File: src/rtl/ram16k_copier_if.sv
// rtl/ram16k_copier_if.sv - RAM16K port bundle between the copy engine and the RAM
//
// Signals:
//   ram_address  word address driven by the initiator
//   ram_in       write data driven by the initiator
//   ram_load     write enable; the RAM stores ram_in on the rising clock edge
//   ram_out      combinational read data returned by the RAM for ram_address
// Modports:
//   master  copy engine side (drives address/in/load, receives out)
//   slave   RAM side
interface ram16k_copier_if #(
    parameter int ADDR_W = 14,
    parameter int DATA_W = 16
) ();
    logic [ADDR_W-1:0] ram_address;
    logic [DATA_W-1:0] ram_in;
    logic              ram_load;
    logic [DATA_W-1:0] ram_out;

    modport master (
        output ram_address,
        output ram_in,
        output ram_load,
        input  ram_out
    );

    modport slave (
        input  ram_address,
        input  ram_in,
        input  ram_load,
        output ram_out
    );
endinterface

File: src/rtl/ram16k_copier.sv
// rtl/ram16k_copier.sv - overlap-safe RAM16K block-copy engine, one word per two cycles
//
// Ports:
//   clk    system clock, rising edge
//   reset  asynchronous active-high reset
//   start  copy request, sampled only while idle
//   src    first source word address
//   dst    first destination word address
//   len    word count; anything above 2^ADDR_W is treated as 2^ADDR_W
//   busy   high while a copy is reading/writing
//   done   one-cycle pulse when a copy (including an empty one) completes
//   ram    RAM16K port (master side)
module ram16k_copier #(
    parameter int ADDR_W = 14,
    parameter int DATA_W = 16
) (
    input  logic              clk,
    input  logic              reset,
    input  logic              start,
    input  logic [ADDR_W-1:0] src,
    input  logic [ADDR_W-1:0] dst,
    input  logic [ADDR_W:0]   len,
    output logic              busy,
    output logic              done,
    ram16k_copier_if.master   ram
);

    typedef enum logic [1:0] {
        IDLE  = 2'd0,
        READ  = 2'd1,
        WRITE = 2'd2,
        DONE  = 2'd3
    } state_t;

    localparam logic [ADDR_W:0]   MAX_LEN = {1'b1, {ADDR_W{1'b0}}};
    localparam logic [ADDR_W:0]   CNT_ONE = {{ADDR_W{1'b0}}, 1'b1};
    localparam logic [ADDR_W-1:0] PTR_ONE = {{(ADDR_W-1){1'b0}}, 1'b1};

    state_t            state;
    state_t            state_next;

    logic [ADDR_W-1:0] src_ptr;
    logic [ADDR_W-1:0] dst_ptr;
    logic [ADDR_W:0]   count;
    logic [DATA_W-1:0] data;
    logic              backward;

    logic [ADDR_W:0]   len_clamped;
    logic [ADDR_W-1:0] len_low;
    logic [ADDR_W-1:0] offset;
    logic              go_backward;

    // A destination that starts inside the source window ahead of it would be
    // clobbered by a forward copy before it is read, so walk from the top down.
    // The full-length case has len_low == 0, making src+len_low-1 == src-1.
    always_comb begin
        len_clamped = (len > MAX_LEN) ? MAX_LEN : len;
        len_low     = len_clamped[ADDR_W-1:0];
        offset      = dst - src;
        go_backward = (offset != '0) && ({1'b0, offset} < len_clamped);
    end

    always_ff @(posedge clk or posedge reset) begin
        if (reset) begin
            state <= IDLE;
        end else begin
            state <= state_next;
        end
    end

    always_comb begin
        state_next      = state;
        busy            = 1'b0;
        done            = 1'b0;
        ram.ram_load    = 1'b0;
        ram.ram_address = '0;
        ram.ram_in      = data;
        case (state)
            IDLE: begin
                if (start) begin
                    state_next = (len_clamped == '0) ? DONE : READ;
                end
            end
            READ: begin
                busy            = 1'b1;
                ram.ram_address = src_ptr;
                state_next      = WRITE;
            end
            WRITE: begin
                busy            = 1'b1;
                ram.ram_address = dst_ptr;
                ram.ram_load    = 1'b1;
                state_next      = (count == CNT_ONE) ? DONE : READ;
            end
            DONE: begin
                done       = 1'b1;
                state_next = IDLE;
            end
            default: state_next = IDLE;
        endcase
    end

    always_ff @(posedge clk or posedge reset) begin
        if (reset) begin
            src_ptr  <= '0;
            dst_ptr  <= '0;
            count    <= '0;
            data     <= '0;
            backward <= 1'b0;
        end else begin
            case (state)
                IDLE: begin
                    if (start) begin
                        backward <= go_backward;
                        count    <= len_clamped;
                        if (go_backward) begin
                            src_ptr <= src + len_low - PTR_ONE;
                            dst_ptr <= dst + len_low - PTR_ONE;
                        end else begin
                            src_ptr <= src;
                            dst_ptr <= dst;
                        end
                    end
                end
                READ: begin
                    data <= ram.ram_out;
                end
                WRITE: begin
                    count <= count - CNT_ONE;
                    if (backward) begin
                        src_ptr <= src_ptr - PTR_ONE;
                        dst_ptr <= dst_ptr - PTR_ONE;
                    end else begin
                        src_ptr <= src_ptr + PTR_ONE;
                        dst_ptr <= dst_ptr + PTR_ONE;
                    end
                end
                default: ;
            endcase
        end
    end

endmodule

File: src/flat_wrapper.sv
// flat-port wrapper written by rule: the top's interface ports become plain ports
module ram16k_copier_flat 
#(
    parameter int ADDR_W = 14,
    parameter int DATA_W = 16
)
  (clk, reset, start, src, dst, len, busy, done, ram_ram_address, ram_ram_in, ram_ram_load, ram_ram_out);
  ram16k_copier_if #(.ADDR_W(ADDR_W), .DATA_W(DATA_W)) ram_i ();
  input  logic clk;
  input  logic reset;
  input  logic start;
  input  logic [ADDR_W-1:0] src;
  input  logic [ADDR_W-1:0] dst;
  input  logic [ADDR_W:0] len;
  output logic busy;
  output logic done;
  output wire logic [$bits(ram_i.ram_address)-1:0] ram_ram_address;
  output wire logic [$bits(ram_i.ram_in)-1:0] ram_ram_in;
  output wire logic [$bits(ram_i.ram_load)-1:0] ram_ram_load;
  input wire logic [$bits(ram_i.ram_out)-1:0] ram_ram_out;
  assign ram_ram_address = ram_i.ram_address;
  assign ram_ram_in = ram_i.ram_in;
  assign ram_ram_load = ram_i.ram_load;
  assign ram_i.ram_out = ram_ram_out;
  ram16k_copier #(.ADDR_W(ADDR_W), .DATA_W(DATA_W)) u_core (.clk(clk), .reset(reset), .start(start), .src(src), .dst(dst), .len(len), .busy(busy), .done(done), .ram(ram_i));
endmodule
File: config.mk
export PLATFORM = ihp-sg13g2
export DESIGN_NAME = ram16k_copier_flat
export DESIGN_NICKNAME = d
export VERILOG_FILES = /design/src/rtl/ram16k_copier_if.sv /design/src/rtl/ram16k_copier.sv /design/src/flat_wrapper.sv
export SDC_FILE = /design/constraint.sdc
export NUM_CORES = 1
export LEC_CHECK = 0
export BUFFER_PORTS_ARGS = -buffer_cell sg13g2_buf_2
export CORE_ASPECT_RATIO = 1.5
export CORE_MARGIN = 30
export CORE_UTILIZATION = 55
export CTS_CLUSTER_DIAMETER = 60
export DETAILED_ROUTE_END_ITERATION = 8
export PLACE_DENSITY_LB_ADDON = 0.15
export SYNTH_ARGS = -nofsm -noshare
export SYNTH_HDL_FRONTEND = slang
export SYNTH_SLANG_ARGS = --single-unit
File: constraint.sdc
create_clock -name clk -period 4.5 [get_ports clk]
set_clock_uncertainty 0.2 [all_clocks]
set_input_delay 1.35 -clock clk [delete_from_list [all_inputs] [get_ports clk]]
set_output_delay 1.35 -clock clk [all_outputs]
set_load 0.005 [all_outputs]
[Yosys cells after proc, flatten, opt, wreduce, memory -nomap -nowiden]
Index checks and enable logic that the tools add are counted.
Widths: inputs -> output; s select.
Cells by class
  add/sub/neg operators: 10
  order comparisons: 2
  eq/ne operators: 5
  mux-type cells: 19
  reduce and logical (&&, ||, !) cells: 8
Operators with widths (count)
  $mux 14: 6
  $pmux 14 s2: 3
  $sub 14x1->14 const B: 4
  $mux 15: 2
  $pmux 15 s2: 1
  $add 14x1->14 const B: 2
  $add 14x14->14: 2
  $eq 15x1->1 const B: 1
  $gt 15x15->1 const B: 1
  $logic_not 15->1: 1
  $lt 14x15->1: 1
  $sub 15x1->15 const B: 1
  $reduce_bool 14->1: 1
  $sub 14x14->14: 1
  $pmux 2 s4: 1
  $mux 2: 3
  $eq 2x2->1 const B: 2
  $reduce_and 2->1: 2
  $mux 1: 3
  $eq 2x1->1 const B: 1
  $logic_not 2->1: 1
  $ne 2x2->1 const B: 1
  $reduce_bool 2->1: 1
  $reduce_or 2->1: 1
  $logic_and 1x1->1: 1
Word-level totals
  bits in registers: 62
  input port bits: 62
  output and inout port bits: 33
  logic and storage cells: 50

[Longest topological paths before layout]
Gate-level depths: netlist of run 1.
  depth after elaboration: 7
  mapped depth: 19
  mapped depth without buffers: 14

[Least setup slack after synthesis of run 1]
No wires, ideal clock.
  path kind: input-to-reg
  start point: in dst[0]
  end point: reg u_core.src_ptr[13]
  setup time: 0.132 ns
  arrival time: 3.535 ns
  required time: 4.168 ns
  setup slack: 0.633 ns
  cell stages on the path: 18
  path buffers: 4
  path through: buf_8 -> nand2b_2 -> a221oi_1 -> o21ai_1 -> a21o_2 -> a21o_1 -> a221oi_1 -> nand3b_1 -> buf_4 -> and2_2 -> mux2_2 -> a21o_1 -> a221oi_1 -> buf_8 -> buf_16 -> a221oi_1 -> o21ai_1 -> nand4_1
On the way
  longest elaborated chain between the ends: 6
RTL lines
  start: declaration: line flat_wrapper.sv:13  | input logic [ADDR_W-1:0] dst;
  $sub 14x14->14 *: line ram16k_copier.sv:59  | offset = dst - src;
  $lt 14x15->1 / $reduce_bool 14->1 (equally long branches): line ram16k_copier.sv:60  | go_backward = (offset != '0) && ({1'b0, offset} < len_clamped);
  $logic_and 1x1->1 *: line ram16k_copier.sv:60
  $mux 14 *: line ram16k_copier.sv:116  | if (go_backward) begin
  $mux 14 *: line ram16k_copier.sv:113  | if (start) begin
  $pmux 14 s2 *: line ram16k_copier.sv:111  | case (state)
  end signal: assignment: line ram16k_copier.sv:117  | src_ptr <= src + len_low - PTR_ONE;
  end signal: assignment: line ram16k_copier.sv:120  | src_ptr <= src;
  end signal: assignment: line ram16k_copier.sv:131  | src_ptr <= src_ptr - PTR_ONE;
  end: declaration: line ram16k_copier.sv:42  | logic [ADDR_W-1:0] src_ptr;
Every way passes the cells marked *; elsewhere a longest branch is shown, timed or not. The select of a mux whose other input is x is not followed.
A chain may end at the register's enable or synchronous reset.

[Final worst setup path of run 1]
  start point: in src[1]
  end point: reg u_core.src_ptr[12]
On the way
  longest elaborated chain between the ends: 6
RTL lines
  start: declaration: line flat_wrapper.sv:12  | input logic [ADDR_W-1:0] src;
  $sub 14x14->14: line ram16k_copier.sv:59
  $lt 14x15->1 / $reduce_bool 14->1 (equally long branches): line ram16k_copier.sv:60
  $logic_and 1x1->1: line ram16k_copier.sv:60
  $mux 14 *: line ram16k_copier.sv:116
  $mux 14 *: line ram16k_copier.sv:113
  $pmux 14 s2 *: line ram16k_copier.sv:111
Marks and branches as above.

==> impl_metrics.py, run 1 <==
metrics = {
    "layout": {
        "area_growth_pct": 6.12,
        "multi_input_area_um2": 9490,
        "num-nets-final": 1322,
        "fill_cells": 1570,
        "num_antenna_cells": 0,
        "final_cell_area_um2": 15300,
        "layout.area.seq_um2": 3040,
        "drive_gt1_share_pct": 10.3,
    },
    "global_route": {
        "grt_antenna_before_repair": 0,
        "grt_pass1_vias": 8031,
        "overflow": 0,
        "grt_max_degree": 17,
        "grt_pass1_wl_um": 52800,
        "grt_util_all_layers_pct": 9.07,
    },
    "logic_synthesis": {
        "ys_seq_elements": 62,
        "synth.area.mux_share_pct": 3.32,
        "syn-cell-area_um2": 14400,
        "synth_compound_area_share_pct": 27.2,
        "synthTopCellsByCount": "o21ai_1, nor2_1, buf_1, nand2_1, a21oi_1",
        "synth_most_common_cell": "o21ai_1",
        "netlist_instances": 1183,
        "yosysWarnings": 1,
        "synth_area_leaders": "dfrbpq_1, o21ai_1, xnor2_1",
        "synth_area_per_cell_um2": 12.2,
        "ys.flop_type": "dfrbpq_1",
        "synth_xor_area_share_pct": 8.79,
        "synth_comb_area_leader": "compound AO/OA/AOI/OAI gates",
        "synth_fp_nets": 1245,
        "synth.top_cell.area_share_pct": 21.1,
        "synth_simple_gate_area_share_pct": 26.7,
        "synth_cell_type_count": 40,
        "ys_seq_area_share_pct": 21.1,
        "synth_top_cell_by_area": "dfrbpq_1",
    },
    "critical_path": {
        "r2r_start": "u_core.backward",
        "critical_path_buf_inv_count": 3,
        "rr_worst_depth": 15,
        "r2r_end": "u_core.dst_ptr[13]",
        "crit_type": "in -> reg",
        "cp-end-kind": "flop",
        "cp.arrival_ps": 4050,
        "reg2reg_slack_ps": 1990,
        "slowest_delay_ps": 410,
        "cp_slowest_cell": "nor4_1",
        "crit_family": "compound AO/OA/AOI/OAI gates",
        "cp.required_ps": 4460,
        "path_cells": "buf_2 -> buf_1 -> buf_1 -> nor2_1 -> a22oi_1 -> a22oi_1 -> o21ai_1 -> a21oi_1 -> nor3_1 -> nor4_1 -> a21oi_1 -> or4_1 -> a221oi_1 -> a21o_1 -> and3_1 -> or4_1 -> nand4_1",
        "cp-start-kind": "primary input",
        "crit_fanout": 8,
    },
    "die": {
        "die_y_um": 258,
        "dieArea_um2": 49500,
        "tap_cells": 0,
        "placementRows": 52,
        "core-area_um2": 25900,
        "ioPinCount": 95,
        "start_util_pct": 55.6,
        "die_w_um": 192,
    },
    "detailed_routing": {
        "first_pass_iters": 5,
        "vias_per_cell": 6.88,
        "antenna_left": 0,
        "routed_wl_um": 33900,
        "wl_per_cell_um": 26.9,
        "drt_iter0_drc": 672,
        "vias": 8665,
        "drc_errors": 0,
    },
    "job": {
        "maxCapViolations": 0,
    },
    "clock_network": {
        "hold_buffers": 0,
        "clock_path_buffers": 2,
        "cts_max_level": 4,
        "clock_sinks": 62,
        "root_buffer": "buf_8",
        "cts_resized": 0,
        "cts_tree": "done",
        "clkTransAtPathRegs_ps": 30,
        "insertion_delay_ps": 290,
        "postCtsSetupRepairBufs": 0,
        "cts_made_buffers": 17,
    },
    "sta": {
        "fin_setup_tns_ps": 0,
        "finalWorstSetupSlack_ps": 413,
        "min_period_ps": 4090,
        "drv_fanout": 1,
        "fmax_mhz": 245,
        "tightest_slew_ps": 442,
        "min_period_over_period_pct": 90.8,
        "slew_violations": 0,
        "rsz0062_at_grt": "false",
        "hold_viol_final": 0,
        "timing.slew.headroom_pct": 82.4,
        "finalSetupViolations": 0,
    },
    "placed_design": {
        "gp_congestion": 0.513,
        "post-place-ws_ps": 177,
        "place_area_um2": 14500,
        "place.port_buffers": 94,
        "dpl.hpwl_um": 27900,
    },
    "power": {
        "ir_worst_vdd_uv": 15900,
        "power_density_nw_per_um2": 234,
        "power.total_mw": 3.57,
        "p_leak_nw": 718,
    },
    "min_path": {
        "hold_depth": 2,
        "worstHoldEndpoint": "u_core.count[14]",
        "hp-start": "u_core.count[14]",
        "hold_path.class": "reg -> reg",
    },
    "run_status": {
        "status": "finished, violations left",
        "violations": "fanout limit",
    },
}
per-stage QoR:
| step | util, % | hold WS, ps | cells |
|---|---|---|---|
| after floorplan | - | 73.9 | 1183 |
| after detailed placement | 56.1 | 92.8 | 1241 |
| after global placement | 56.1 | 92.9 | 1241 |
| after global routing | 59.0 | 124 | 1260 |
| final | 59.0 | 101 | 1260 |
| after CTS | 59.0 | 102 | 1260 |
worst min-delay path: stages (launching register included):
cell	delay (ps)
dfrbpq_1	190
inv_1	40
a22oi_1	40
layout by cell type (no fill, tap or decap), types with 16 or more instances in the layout:
master and n:
and2_1 17, nor2_1 103, mux2_1 23, nor2b_1 31
nand2_1 79, a221oi_1 56, a21o_1 38, nand3_1 44
dfrbpq_1 62, nor3_1 52, buf_16 16, xnor2_1 75
buf_2 95, nand2b_1 29, buf_1 97, inv_1 67
a21oi_1 77, a22oi_1 62, o21ai_1 132
worst max path at each step:
stage / startpoint / endpoint / slack [ps] / cells past startpoint
2_1_floorplan: dst[0] / u_core.src_ptr[13] / 630 / 18
3_3_place_gp: dst[0] / u_core.dst_ptr[5] / 220 / 16
3_5_place_dp: dst[0] / u_core.dst_ptr[5] / 180 / 16
4_1_cts: dst[0] / u_core.dst_ptr[7] / 480 / 16
5_1_grt: src[1] / u_core.src_ptr[12] / 220 / 17
6_report: src[1] / u_core.src_ptr[12] / 410 / 17
area by class of cell:
type	count	area share, %
timing repair buffer	194	10.5
sequential	62	19.9
clock buffer	17	4.91
clock inverter	2	0.0714
inverter	68	2.46
multi-input combinational	917	62.2
where the power goes:
group          switching, mW  total, mW  internal (mW)
combinational          0.886       1.53          0.647
clock                  0.201      0.733          0.532
sequential             0.180       1.30           1.12
flip-flops by register name, summed over array words and instances (netlist names):
name / flops
u_core.count: 15
u_core.src_ptr: 14
u_core.ram.ram_in: 16
u_core.dst_ptr: 14
u_core.backward: 1
u_core.state: 2
per-layer routing:
metal	wire, um	GRT usage, %	share of wire (%)	vias up
Metal3	14100	12.9	42	355
Metal5	0	0	0	-
Metal1	-	-	-	4356
Metal4	2070	0.0722	6.1	0
Metal2	17700	24.7	52	3954
cells by family after synthesis:
kind of cell	after synthesis
compound gates	368
xor+xnor	87
buf+inv	204
flops	62
mux	26
simple gates	436
No activity file was read; power rests on OpenSTA's default activity.
==> run 2: changes to the inputs <==
--- a/config.mk
+++ b/config.mk
@@ -11,6 +11,7 @@
 export CORE_UTILIZATION = 55
 export CTS_CLUSTER_DIAMETER = 60
 export DETAILED_ROUTE_END_ITERATION = 8
+export GPL_TIMING_DRIVEN = 0
 export PLACE_DENSITY_LB_ADDON = 0.15
 export SYNTH_ARGS = -nofsm -noshare
 export SYNTH_HDL_FRONTEND = slang
==> run 2 against run 1 <==
  * The run still ends with fanout limit unresolved
  * Register-to-register slack got worse by 90 ps
  * Sequential power fell by 7%
  * Fmax is 4.2% lower
  * Final area is 8.0% higher
  * Final cell count increased by 8.2%
  * Clock power up 0.8%
  * Clock-buffer cell count unchanged
  * Global-route usage up 1.5 points
  * Die area unchanged
  * Largest cell class unchanged
==> impl_metrics.py, run 2 (synthesis results as in run 1) <==
metrics = {
    "run_status": {
        "status": "finished, violations left",
        "violations": "fanout limit",
    },
    "die": {
        "start_util_pct": 55.6,
        "die_w_um": 192,
        "placementRows": 52,
        "dieArea_um2": 49500,
        "core-area_um2": 25900,
        "tap_cells": 0,
        "die_y_um": 258,
        "ioPinCount": 95,
    },
    "detailed_routing": {
        "antenna_left": 0,
        "wl_metal4_um": 4270,
        "vias": 9414,
        "routed_wl_um": 39000,
        "drc_errors": 0,
        "drt_iter0_drc": 807,
        "wl_metal3_um": 15200,
        "first_pass_iters": 5,
        "wl_per_cell_um": 28.6,
        "vias_per_cell": 6.91,
        "wl_metal2_um": 19400,
    },
    "clock_network": {
        "hold_buffers": 0,
        "clkTransAtPathRegs_ps": 30,
        "clock_path_buffers": 2,
        "clock_sinks": 62,
        "cts_made_buffers": 17,
        "cts_tree": "done",
        "root_buffer": "buf_8",
        "cts_max_level": 4,
        "insertion_delay_ps": 300,
    },
    "layout": {
        "final_common_cell": "buf_1",
        "final_cell_area_um2": 16500,
        "area_growth_pct": 14.6,
        "num-nets-final": 1425,
        "largest_register_ffs": 16,
        "final_cell_mix": "buf_1, o21ai_1, nor2_1",
        "num_antenna_cells": 0,
        "drive_gt1_share_pct": 11.7,
        "fill_cells": 1437,
    },
    "sta": {
        "hold_viol_final": 0,
        "drv_fanout": 1,
        "fmax_mhz": 235,
        "fin_setup_tns_ps": 0,
        "slew_violations": 0,
        "tightest_slew_ps": 362,
        "min_period_over_period_pct": 94.8,
        "timing.slew.headroom_pct": 85.6,
        "min_period_ps": 4260,
        "finalSetupViolations": 0,
    },
    "placed_design": {
        "place.port_buffers": 65,
        "place_area_um2": 15600,
        "gp_congestion": 0.522,
        "dpl.hpwl_um": 32200,
    },
    "critical_path": {
        "cp.required_ps": 4460,
        "path_cells": "buf_8 -> buf_2 -> nand2b_1 -> a221oi_1 -> o21ai_1 -> a21o_2 -> a21o_1 -> a221oi_1 -> nand3b_1 -> buf_4 -> and2_2 -> xor2_1 -> a22oi_1 -> a221oi_1 -> buf_8 -> buf_4 -> buf_16 -> buf_2 -> a221oi_1 -> xnor2_1 -> o21ai_1",
        "crit_type": "in -> reg",
        "crit_fanout": 8,
        "cp_slowest_cell": "a221oi_1",
        "cp-start-kind": "primary input",
        "slowest_delay_ps": 230,
        "cp.arrival_ps": 4220,
        "cp_common_cell": "a221oi_1",
        "cp-end-kind": "flop",
    },
    "power": {
        "p_switching_mw": 1.37,
        "seqPwrFrac_pct": 32.1,
        "p_int_mw": 2.40,
        "power_density_nw_per_um2": 229,
        "power_frac_clock_pct": 19.6,
        "ir_worst_vdd_uv": 4340,
        "p_sw_share_pct": 36.3,
        "combPwrFrac_pct": 48.2,
        "p_leak_nw": 682,
    },
    "global_route": {
        "grt_pass1_vias": 8601,
        "grt_antenna_before_repair": 0,
        "overflow": 0,
        "grt_util_all_layers_pct": 10.5,
        "grt_max_degree": 17,
        "grt_pass1_wl_um": 59400,
    },
    "min_path": {
        "hold_path.class": "reg -> reg",
    },
    "job": {
        "maxCapViolations": 0,
    },
}
==> run 2: stage by stage <==
| step | std cells | util (%) | setup WS (ps) | hold WS (ps) | power [mW] |
|---|---|---|---|---|---|
| 2_1_floorplan | 1183 | - | 633 | 73.9 | 2.42 |
| 3_3_place_gp | 1248 | 57.9 | 148 | 94.8 | 2.89 |
| 3_5_place_dp | 1336 | 60.4 | -554 | 98.4 | 3.00 |
| 4_1_cts | 1359 | 63.5 | 11.9 | 106 | 3.76 |
| 5_1_grt | 1363 | 63.7 | -7.83 | 119 | 4.01 |
| 6_report | 1363 | 63.7 | 236 | 106 | 3.77 |
==> run 2: repair_timing <==
item	4_1_cts	5_1_grt
pin swaps	3	7
endpoints found under the setup margin	15	17
hold endpoints to repair	0	0
setup buffers	4	4
gates resized for setup	5	7
==> run 2: critical path: cells and delay by family <==
kind,cells,cell delay (ps)
buffers and inverters,7,780
XOR/XNOR,2,290
AO/OA/AOI/OAI,9,1430
AND/OR/NAND/NOR,3,370
==> run 2: worst paths after layout <==
| path | to | slack (ps) | depth (start not counted) | start |
|---|---|---|---|---|
| worst max-delay path | u_core.dst_ptr[6] | 240 | 21 | dst[1] |
| worst min-delay path | u_core.count[14] | 110 | 2 | u_core.count[14] |
| worst max register to register | u_core.dst_ptr[13] | 1900 | 16 | u_core.dst_ptr[2] |
| worst min register to register | u_core.count[14] | 110 | 2 | u_core.count[14] |
| max in group asynchronous | u_core.count[13] | 2070 | 6 | reset |
| min in group asynchronous | u_core.src_ptr[12] | 1400 | 4 | reset |
==> run 2: cell type report <==
class	instances	area, um^2	share of cell area, %
Clock buffer	17	749	4.55
Buffer	136	1480	8.96
Clock inverter	2	10.9	0.0661
Sequential cell	62	3040	18.4
Inverter	68	376	2.28
Multi-Input combinational cell	917	9510	57.8
Timing Repair Buffer	161	1310	7.95
==> run 2: power groups by stage <==
stage	clock [mW]	sequential, mW	combinational, mW
after global placement	0	1.21	1.68
after global routing	0.771	1.23	2.01
after detailed placement	0	1.21	1.79
after floorplan	0	1.20	1.23
after CTS	0.745	1.21	1.81
final	0.739	1.21	1.82
==> run 2: layer usage <==
layer / track usage [%] / vias up / part of all wire [%]
Metal3: 13.8 / 506 / 39
Metal1: - / 4574 / -
Metal2: 29.0 / 4327 / 50
Metal5: 0 / - / 0.095
Metal4: 1.21 / 7 / 11
==> run 3: changes to the inputs <==
--- a/config.mk
+++ b/config.mk
@@ -7,7 +7,7 @@
 export LEC_CHECK = 0
 export BUFFER_PORTS_ARGS = -buffer_cell sg13g2_buf_2
 export CORE_ASPECT_RATIO = 1.5
-export CORE_MARGIN = 30
+export CORE_MARGIN = 20
 export CORE_UTILIZATION = 55
 export CTS_CLUSTER_DIAMETER = 60
 export DETAILED_ROUTE_END_ITERATION = 8
==> run 3 against run 2 <==
  * The run still ends with fanout limit unresolved
  * Worst setup slack worse by 11 ps
  * Utilization up 1.3 points
  * Clock-buffer cell count did not move
  * Register-to-register slack about the same
  * Final area grew 0.14%
  * Final cell count rose by 0.29%
  * Highest routed layer unchanged
==> impl_metrics.py, run 3 (synthesis results as in run 1) <==
metrics = {
    "die": {
        "placementRows": 51,
        "die_y_um": 238,
        "dieArea_um2": 40900,
        "die_w_um": 172,
        "ioPinCount": 95,
        "tap_cells": 0,
        "start_util_pct": 56.7,
        "core-area_um2": 25400,
    },
    "layout": {
        "final_cells": 1367,
        "largest_register_ffs": 16,
        "final_cell_area_um2": 16500,
        "final_cell_mix": "buf_1, o21ai_1, nor2_1",
        "num-nets-final": 1429,
        "drive_gt1_share_pct": 11.6,
        "final_common_cell": "buf_1",
        "area_growth_pct": 14.8,
        "num_antenna_cells": 0,
    },
    "detailed_routing": {
        "vias": 9363,
        "wl_metal4_um": 4500,
        "drt_iter0_drc": 847,
        "wl_per_cell_um": 27.5,
        "top_layer": "Metal5",
        "drc_errors": 0,
        "wl_metal2_um": 18400,
        "first_pass_iters": 5,
        "antenna_left": 0,
        "wl_metal3_um": 14700,
        "routed_wl_um": 37600,
        "vias_per_cell": 6.85,
    },
    "min_path": {
        "hold_path.class": "reg -> reg",
    },
    "sta": {
        "min_period_ps": 4280,
        "drv_fanout": 1,
        "hold_viol_final": 0,
        "timing.slew.headroom_pct": 85.2,
        "slew_violations": 0,
        "min_period_over_period_pct": 95.0,
        "tightest_slew_ps": 370,
        "finalWorstSetupSlack_ps": 225,
        "fmax_mhz": 234,
        "rsz0062_at_grt": "true",
        "finalSetupViolations": 0,
        "timing.hold.ws_ps": 105,
    },
    "clock_network": {
        "clock_path_buffers": 2,
        "clock_sinks": 62,
        "root_buffer": "buf_8",
        "cts_made_buffers": 17,
        "insertion_delay_ps": 300,
        "cts_tree": "done",
        "cts_max_level": 4,
        "clkTransAtPathRegs_ps": 30,
        "hold_buffers": 0,
    },
    "global_route": {
        "grt_pass1_wl_um": 57800,
        "grt_max_degree": 17,
        "grt_pass1_vias": 8555,
        "grt_antenna_before_repair": 0,
        "overflow": 0,
        "grt_util_all_layers_pct": 12.2,
    },
    "power": {
        "ir_worst_vdd_uv": 4310,
        "p_leak_nw": 641,
        "power_density_nw_per_um2": 227,
    },
    "critical_path": {
        "crit_type": "in -> reg",
        "cp.required_ps": 4470,
        "cp-end-kind": "flop",
        "cp.arrival_ps": 4240,
        "cp-start-kind": "primary input",
        "crit_fanout": 8,
    },
    "placed_design": {
        "place_area_um2": 15600,
        "dpl.hpwl_um": 30800,
        "post-place-ws_ps": -539,
        "place.port_buffers": 65,
        "place_inst": 1337,
        "gp_congestion": 0.502,
    },
    "job": {
        "maxCapViolations": 0,
    },
    "run_status": {
        "violations": "fanout limit",
        "status": "finished, violations left",
    },
}
run 3: changes by cell type in the layout (fill, tap and decap cells not counted):
cell,before,now
buf_1,173,177
buf_2,86,83
buf_4,21,24
nor4_1,12,14
nor4_2,2,0
run 3: layout make-up:
type / instances / area (um^2)
multi-input combinational: 917 / 9490
fill: 1448 / 8860
sequential: 62 / 3040
buffer: 136 / 1480
timing repair buffer: 165 / 1360
clock buffer: 17 / 749
inverter: 68 / 376
clock inverter: 2 / 10.9
run 3: final timing paths:
check | slack [ps] | cells past startpoint | from | endpoint
hold / removal | 100 | 2 | u_core.count[14] | u_core.count[14]
hold reg to reg | 100 | 2 | u_core.count[14] | u_core.count[14]
max in group asynchronous | 2140 | 6 | reset | u_core.count[2]
min in group asynchronous | 1390 | 4 | reset | u_core.ram.ram_in[2]
setup reg to reg | 1900 | 16 | u_core.dst_ptr[1] | u_core.dst_ptr[13]
setup / recovery | 220 | 19 | len[14] | u_core.src_ptr[12]
run 3: metal layers:
metal / up-vias / GRT usage [%]
Metal1: 4591 / -
Metal2: 4217 / 32.2
Metal3: 549 / 16.7
Metal4: 6 / 1.55
Metal5: - / 0
run 3: critical path, cell delays in order:
cell and delay [ps]:
buf_4 70, buf_1 160, buf_2 140, buf_1 220
o21ai_1 100, a22oi_1 200, o21ai_1 120, a21oi_1 90
buf_4 110, buf_1 150, nor3_1 80, nor4_1 340
a21oi_1 180, or4_1 250, a221oi_1 200, a21o_1 170
and3_1 130, or4_1 90, nand4_1 90
run 3: repair_timing:
item | CTS | global route
endpoints found under the setup margin | 15 | 19
pin swaps | 3 | 9
hold endpoints to repair | 0 | 0
resized for setup | 6 | 7
setup buffers | 4 | 7
run 3: through the flow:
step                utilization [%]  setup TNS (ps)  total power, mW
floorplan                         -               0             2.42
global placement               59.0               0             2.87
detailed placement             61.6           -9840             2.98
CTS                            64.7               0             3.74
global route                   65.1           -16.7             3.99
finish                         65.1               0             3.75
run 3: report_power, final:
part           total (mW)  switching, mW  internal, mW
combinational        1.80           1.05         0.745
clock               0.734          0.202         0.532
sequential           1.21         0.0907          1.12
total                3.75           1.35          2.40
